[src/rtl/demux_l2_sched.sv]
// ---------------------------------------------------------------------------
// demux_l2_sched
//
// Dispatch scheduler in front of the level-2 1:2 byte demux, clk_2f domain.
// Takes a valid/ready byte stream and hands one byte per cycle to the demux.
// Bytes alternate strictly between lanes (lane 0 first) so the unstriping side
// stays aligned. When the lane due next reports full, the byte waits in a
// one-entry hold register. No byte is lost, reordered or sent to the wrong lane.
//
// Ports:
//   clk_2f      in   sole clock, rising edge
//   reset_L     in   synchronous active-low reset
//   valid_in    in   upstream byte valid
//   data_in     in   upstream byte [DATA_W]
//   ready_in    out  scheduler can accept a byte this cycle (combinational)
//   lane_full0  in   lane 0 FIFO cannot take a byte this cycle
//   lane_full1  in   lane 1 FIFO cannot take a byte this cycle
//   realign     in   synchronous lane realignment / flush request
//   selectorL2  out  demux lane select (0 -> out0, 1 -> out1)
//   valid_out   out  byte valid into the demux
//   data_out    out  byte into the demux [DATA_W]
//   next_lane   out  lane the next dispatched byte will use
//
// Optional feature (macro DEMUX_L2_STATS_EN):
//   cnt_lane0   out  bytes dispatched to lane 0 [CNT_W], wraps
//   cnt_lane1   out  bytes dispatched to lane 1 [CNT_W], wraps
//   cnt_stall   out  cycles spent in STALL [CNT_W], wraps
// ---------------------------------------------------------------------------
module demux_l2_sched #(
  parameter int DATA_W = 8,
  parameter int CNT_W  = 16
) (
  input  logic              clk_2f,
  input  logic              reset_L,
  input  logic              valid_in,
  input  logic [DATA_W-1:0] data_in,
  output logic              ready_in,
  input  logic              lane_full0,
  input  logic              lane_full1,
  input  logic              realign,
  output logic              selectorL2,
  output logic              valid_out,
  output logic [DATA_W-1:0] data_out,
  output logic              next_lane
`ifdef DEMUX_L2_STATS_EN
  ,
  output logic [CNT_W-1:0]  cnt_lane0,
  output logic [CNT_W-1:0]  cnt_lane1,
  output logic [CNT_W-1:0]  cnt_stall
`endif
);

  typedef enum logic [1:0] {
    IDLE   = 2'd0,
    STRIPE = 2'd1,
    STALL  = 2'd2
  } state_t;

  state_t            state, state_d;
  logic              next_lane_d;
  logic [DATA_W-1:0] hold_q, hold_d;
  logic              valid_d;
  logic [DATA_W-1:0] data_d;
  logic              sel_d;
  logic              accept;
  logic              due_lane_full;

  // Only the lane that is due next matters; the other lane's full flag is
  // deliberately ignored so the scheduler never skips a lane.
  assign due_lane_full = next_lane ? lane_full1 : lane_full0;

  // While a byte sits in the hold register the upstream must wait.
  assign ready_in = reset_L & ~realign & (state != STALL);
  assign accept   = valid_in & ready_in;

  // Next-state and next-output logic. data_out and selectorL2 keep their
  // last values on idle cycles; only valid_out drops back to 0.
  always_comb begin
    state_d     = state;
    next_lane_d = next_lane;
    hold_d      = hold_q;
    valid_d     = 1'b0;
    data_d      = data_out;
    sel_d       = selectorL2;

    if (realign) begin
      state_d     = IDLE;
      next_lane_d = 1'b0;
      hold_d      = '0;
    end else begin
      case (state)
        STALL: begin
          if (!due_lane_full) begin
            valid_d     = 1'b1;
            data_d      = hold_q;
            sel_d       = next_lane;
            next_lane_d = ~next_lane;
            state_d     = STRIPE;
          end
        end
        default: begin
          if (accept) begin
            if (!due_lane_full) begin
              valid_d     = 1'b1;
              data_d      = data_in;
              sel_d       = next_lane;
              next_lane_d = ~next_lane;
              state_d     = STRIPE;
            end else begin
              hold_d  = data_in;
              state_d = STALL;
            end
          end
        end
      endcase
    end
  end

  // State and registered demux-side outputs.
  always_ff @(posedge clk_2f) begin
    if (!reset_L) begin
      state      <= IDLE;
      next_lane  <= 1'b0;
      hold_q     <= '0;
      valid_out  <= 1'b0;
      data_out   <= '0;
      selectorL2 <= 1'b0;
    end else begin
      state      <= state_d;
      next_lane  <= next_lane_d;
      hold_q     <= hold_d;
      valid_out  <= valid_d;
      data_out   <= data_d;
      selectorL2 <= sel_d;
    end
  end

`ifdef DEMUX_L2_STATS_EN
  // Statistics counters move on the same edge as the dispatch or stall cycle
  // they count, and wrap naturally at 2^CNT_W.
  always_ff @(posedge clk_2f) begin
    if (!reset_L || realign) begin
      cnt_lane0 <= '0;
      cnt_lane1 <= '0;
      cnt_stall <= '0;
    end else begin
      if (valid_d && !sel_d) cnt_lane0 <= cnt_lane0 + 1'b1;
      if (valid_d && sel_d)  cnt_lane1 <= cnt_lane1 + 1'b1;
      if (state == STALL)    cnt_stall <= cnt_stall + 1'b1;
    end
  end
`endif

endmodule
[config.mk]
export PLATFORM = ihp-sg13g2
export DESIGN_NAME = demux_l2_sched
export DESIGN_NICKNAME = d
export VERILOG_FILES = /design/src/rtl/demux_l2_sched.sv
export SDC_FILE = /design/constraint.sdc
export NUM_CORES = 1
export LEC_CHECK = 0
export BUFFER_PORTS_ARGS = -buffer_cell sg13g2_buf_2
export CAP_MARGIN = 20
export CORE_MARGIN = 35
export CORE_UTILIZATION = 40
export CTS_BUF_LIST = sg13g2_buf_4
export DETAILED_ROUTE_END_ITERATION = 10
export MAX_ROUTING_LAYER = Metal4
export PLACE_DENSITY = 0.65
export SYNTH_ARGS = -nofsm -noshare
export SYNTH_HDL_FRONTEND = slang
export SYNTH_SLANG_ARGS = --single-unit
[constraint.sdc]
create_clock -name clk_2f -period 1.62 [get_ports clk_2f]
set_clock_uncertainty 0.15 [all_clocks]
set_input_delay 0.081 -clock clk_2f [delete_from_list [all_inputs] [get_ports clk_2f]]
set_output_delay 0.081 -clock clk_2f [all_outputs]
set_load 0.02 [all_outputs]
==> results.json <==
{
  "hold_depth": 3,
  "switching_share_pct": 15.8,
  "synth_seq_area_share_pct": 53.7,
  "reg2reg_depth": 4,
  "max_slew_margin_pct": 82.2,
  "drv_cap": 0,
  "synthXorXnorAreaFrac_pct": 0.758,
  "antenna_left": 0,
  "tap_cells": 0,
  "p_int_mw": 0.881,
  "post-cts-setup-buffers": 0,
  "drv_fanout": 0,
  "final_layout_size_suffix_gt1_share_pct": 21.0,
  "placed_cell_area_mm2": 0.00227,
  "syn_area_per_cell_um2": 19.1,
  "n_fill_cell": 265,
  "synth-seq-cells": 21,
  "cp-startpoint": "reset_L",
  "pin_count": 26,
  "final_max_slew_viol_count": 0,
  "finalSetupViolCount": 0,
  "cts_root_buffer": "buf_4",
  "yosysWarnings": 1,
  "row_count": 17,
  "p_total_mw": 1.05,
  "synth_top_area_cell": "dfrbpq_1",
  "grt_usage_pct": 3.69,
  "dpl_worst_slack_ns": 0.237,
  "grt_pass1_vias": 836,
  "grt_overflow": 0,
  "cp-end-kind": "primary output",
  "combPwrFrac_pct": 8.9,
  "finalCriticalPeriod_ns": 1.43,
  "start_util_pct": 43.1,
  "routed_wirelength_um": 3750,
  "finalNetCount": 170,
  "syn_area_mm2": 0.00191,
  "grt_pass1_wl_um": 5630,
  "yosysMostFrequentCell": "dfrbpq_1",
  "fin_ws_ns": 0.186,
  "synth-main-ff-cell": "dfrbpq_1",
  "rsz0062_at_grt": "no",
  "synth_top_area_share_pct": 53.7,
  "synthTopCellsByArea": "dfrbpq_1 54%, mux2_1 16%, and2_1 7.1%, nand4_1 4.5%, o21ai_1 4.3%",
  "switchingPower_mw": 0.165,
  "drc_errors": 0,
  "synth_compound_area_share_pct": 5.97,
  "synthMuxAreaShare_pct": 17.2,
  "synth_comb_area_leader": "simple AND/OR/NAND/NOR gates",
  "rrSetupSlack_ns": 0.23,
  "area.growth.synth_to_final_pct": 26.0,
  "routedWlPerCell_um": 23.9,
  "critical_path_required_ns": 1.39,
  "vias": 813,
  "fin_crit_sh_pct": 88.5,
  "clkSlewWorstSetupHoldPaths_ns": 0.04,
  "antenna_found_initial": 0,
  "fp.dieH_um": 139,
  "dr_wl_metal4_um": 67,
  "cts_made_buffers": 5,
  "dr_wl_metal3_um": 1550,
  "core_area_mm2": 0.00444,
  "synth_common_cells": "21 x dfrbpq_1, 17 x mux2_1, 15 x and2_1",
  "yosys.area_share.simple_pct": 17.7,
  "hold_path.class": "in2reg",
  "tns_ns": 0,
  "crit_arrival_ns": 1.20,
  "p_per_area_mw_per_mm2": 434,
  "n_antenna_cell": 0,
  "finalHoldViolations": 0,
  "leakage_nw": 135,
  "dp.final_hpwl_um": 3030,
  "htree_levels": 2,
  "clock_latency_ns": 0.19,
  "syn_inst": 100,
  "rr_startpoint": "next_lane",
  "start_kind": "input pin",
  "dieArea_mm2": 0.0194,
  "cts_tree": "built",
  "synth_cell_type_count": 20,
  "die_w_um": 139,
  "fmax_ghz": 0.698,
  "cts.sinks": 21,
  "p_seq_share_pct": 69.0,
  "vdd_drop_max_uv": 4460,
  "tightest_slew_ns": 0.447,
  "critPathMaxFanout": 8,
  "port-buffer-count": 25,
  "place.gp.congestion": 0.578,
  "crit_type": "in2out",
  "wl_metal2_um": 2140,
  "fin_area_mm2": 0.00241,
  "clk_path_buf_depth": 2,
  "drt_pass1_iterations": 4,
  "clock_power_share_pct": 22.2,
  "status": "finished, final reports clean",
  "drtIter0Drc": 22,
  "vias_per_cell": 5.18,
  "holdCritStartpoint": "data_in[7]",
  "grt_max_degree": 9
}
path summary, 6_finish.rpt:
| check | endpoint |
|---|---|
| max | ready_in |
| min | hold_q[7] |
| max reg2reg | hold_q[3] |
| min reg2reg | data_out[1] |
layout by cell type, fill, tap and decap left out:
cell type,netlist,routed
buf_2,2,25
dfrbpq_1,21,21
tiehi,1,21
mux2_1,17,17
and2_1,15,15
nand2_1,10,10
o21ai_1,9,9
nand4_1,8,8
buf_1,3,7
inv_1,2,5
buf_4,0,5
dlygate4sd3_1,0,3
nor2_1,2,2
a21oi_1,2,2
nand2b_1,1,1
mux2_2,1,1
nand3_1,1,1
xor2_1,1,1
inv_2,1,1
a21oi_2,1,1
nor4_1,1,1
worst max-delay path, cell delays in order:
cell and delay [ns]:
dlygate4sd3_1 0.34, buf_2 0.10, inv_1 0.05, nor2_1 0.24
buf_1 0.18, and2_1 0.10, buf_2 0.10
power groups by stage:
stage | sequential [mW] | combinational [mW] | clock [mW]
after floorplan | 0.733 | 0.0566 | 0
after global placement | 0.730 | 0.0875 | 0
after detailed placement | 0.730 | 0.0887 | 0
after CTS | 0.721 | 0.0930 | 0.242
after global routing | 0.722 | 0.102 | 0.257
final | 0.722 | 0.0927 | 0.232
routing by layer:
layer   up-vias  share of wire [%]  global-route usage (%)
Metal1      455                  -                       -
Metal5        -                  0                       -
Metal3       14                 41                    4.11
Metal4        0                1.8                       0
Metal2      344                 57                    6.85
layout make-up:
class,count,area [um^2],area share (%)
clock buffer,5,72.6,3.01
clock inverter,3,16.3,0.677
inverter,3,18.1,0.752
multi-input combinational,69,797,33.0
sequential,21,1030,42.7
tie,21,152,6.32
timing repair buffer,35,327,13.5
per-stage QoR:
stage | util (%) | std cells | hold WS [ns]
3_3_place_gp | 51.2 | 146 | 0.0924
3_5_place_dp | 51.2 | 146 | 0.0871
6_report | 54.3 | 157 | 0.0127
4_1_cts | 54.3 | 157 | 0.00691
2_1_floorplan | - | 120 | -0.00827
5_1_grt | 54.3 | 157 | 0.00679
flip-flops by register name, summed over array words and instances (netlist names):
register	flops
data_out	8
hold_q	8
state	2
next_lane	1
selectorL2	1
valid_out	1
timing repair:
action                     4_1_cts  5_1_grt
setup endpoints to repair        0        0
hold buffers                     3        0
gates resized for setup          0        0
hold endpoints to repair         2        0
kinds of logic after synthesis:
logic type / count (synthesis)
simple gates: 38
flops: 21
mux: 18
compound gates: 12
buf+inv: 9
xor+xnor: 1
other cells: 1
(Power assumes the default switching activity.)
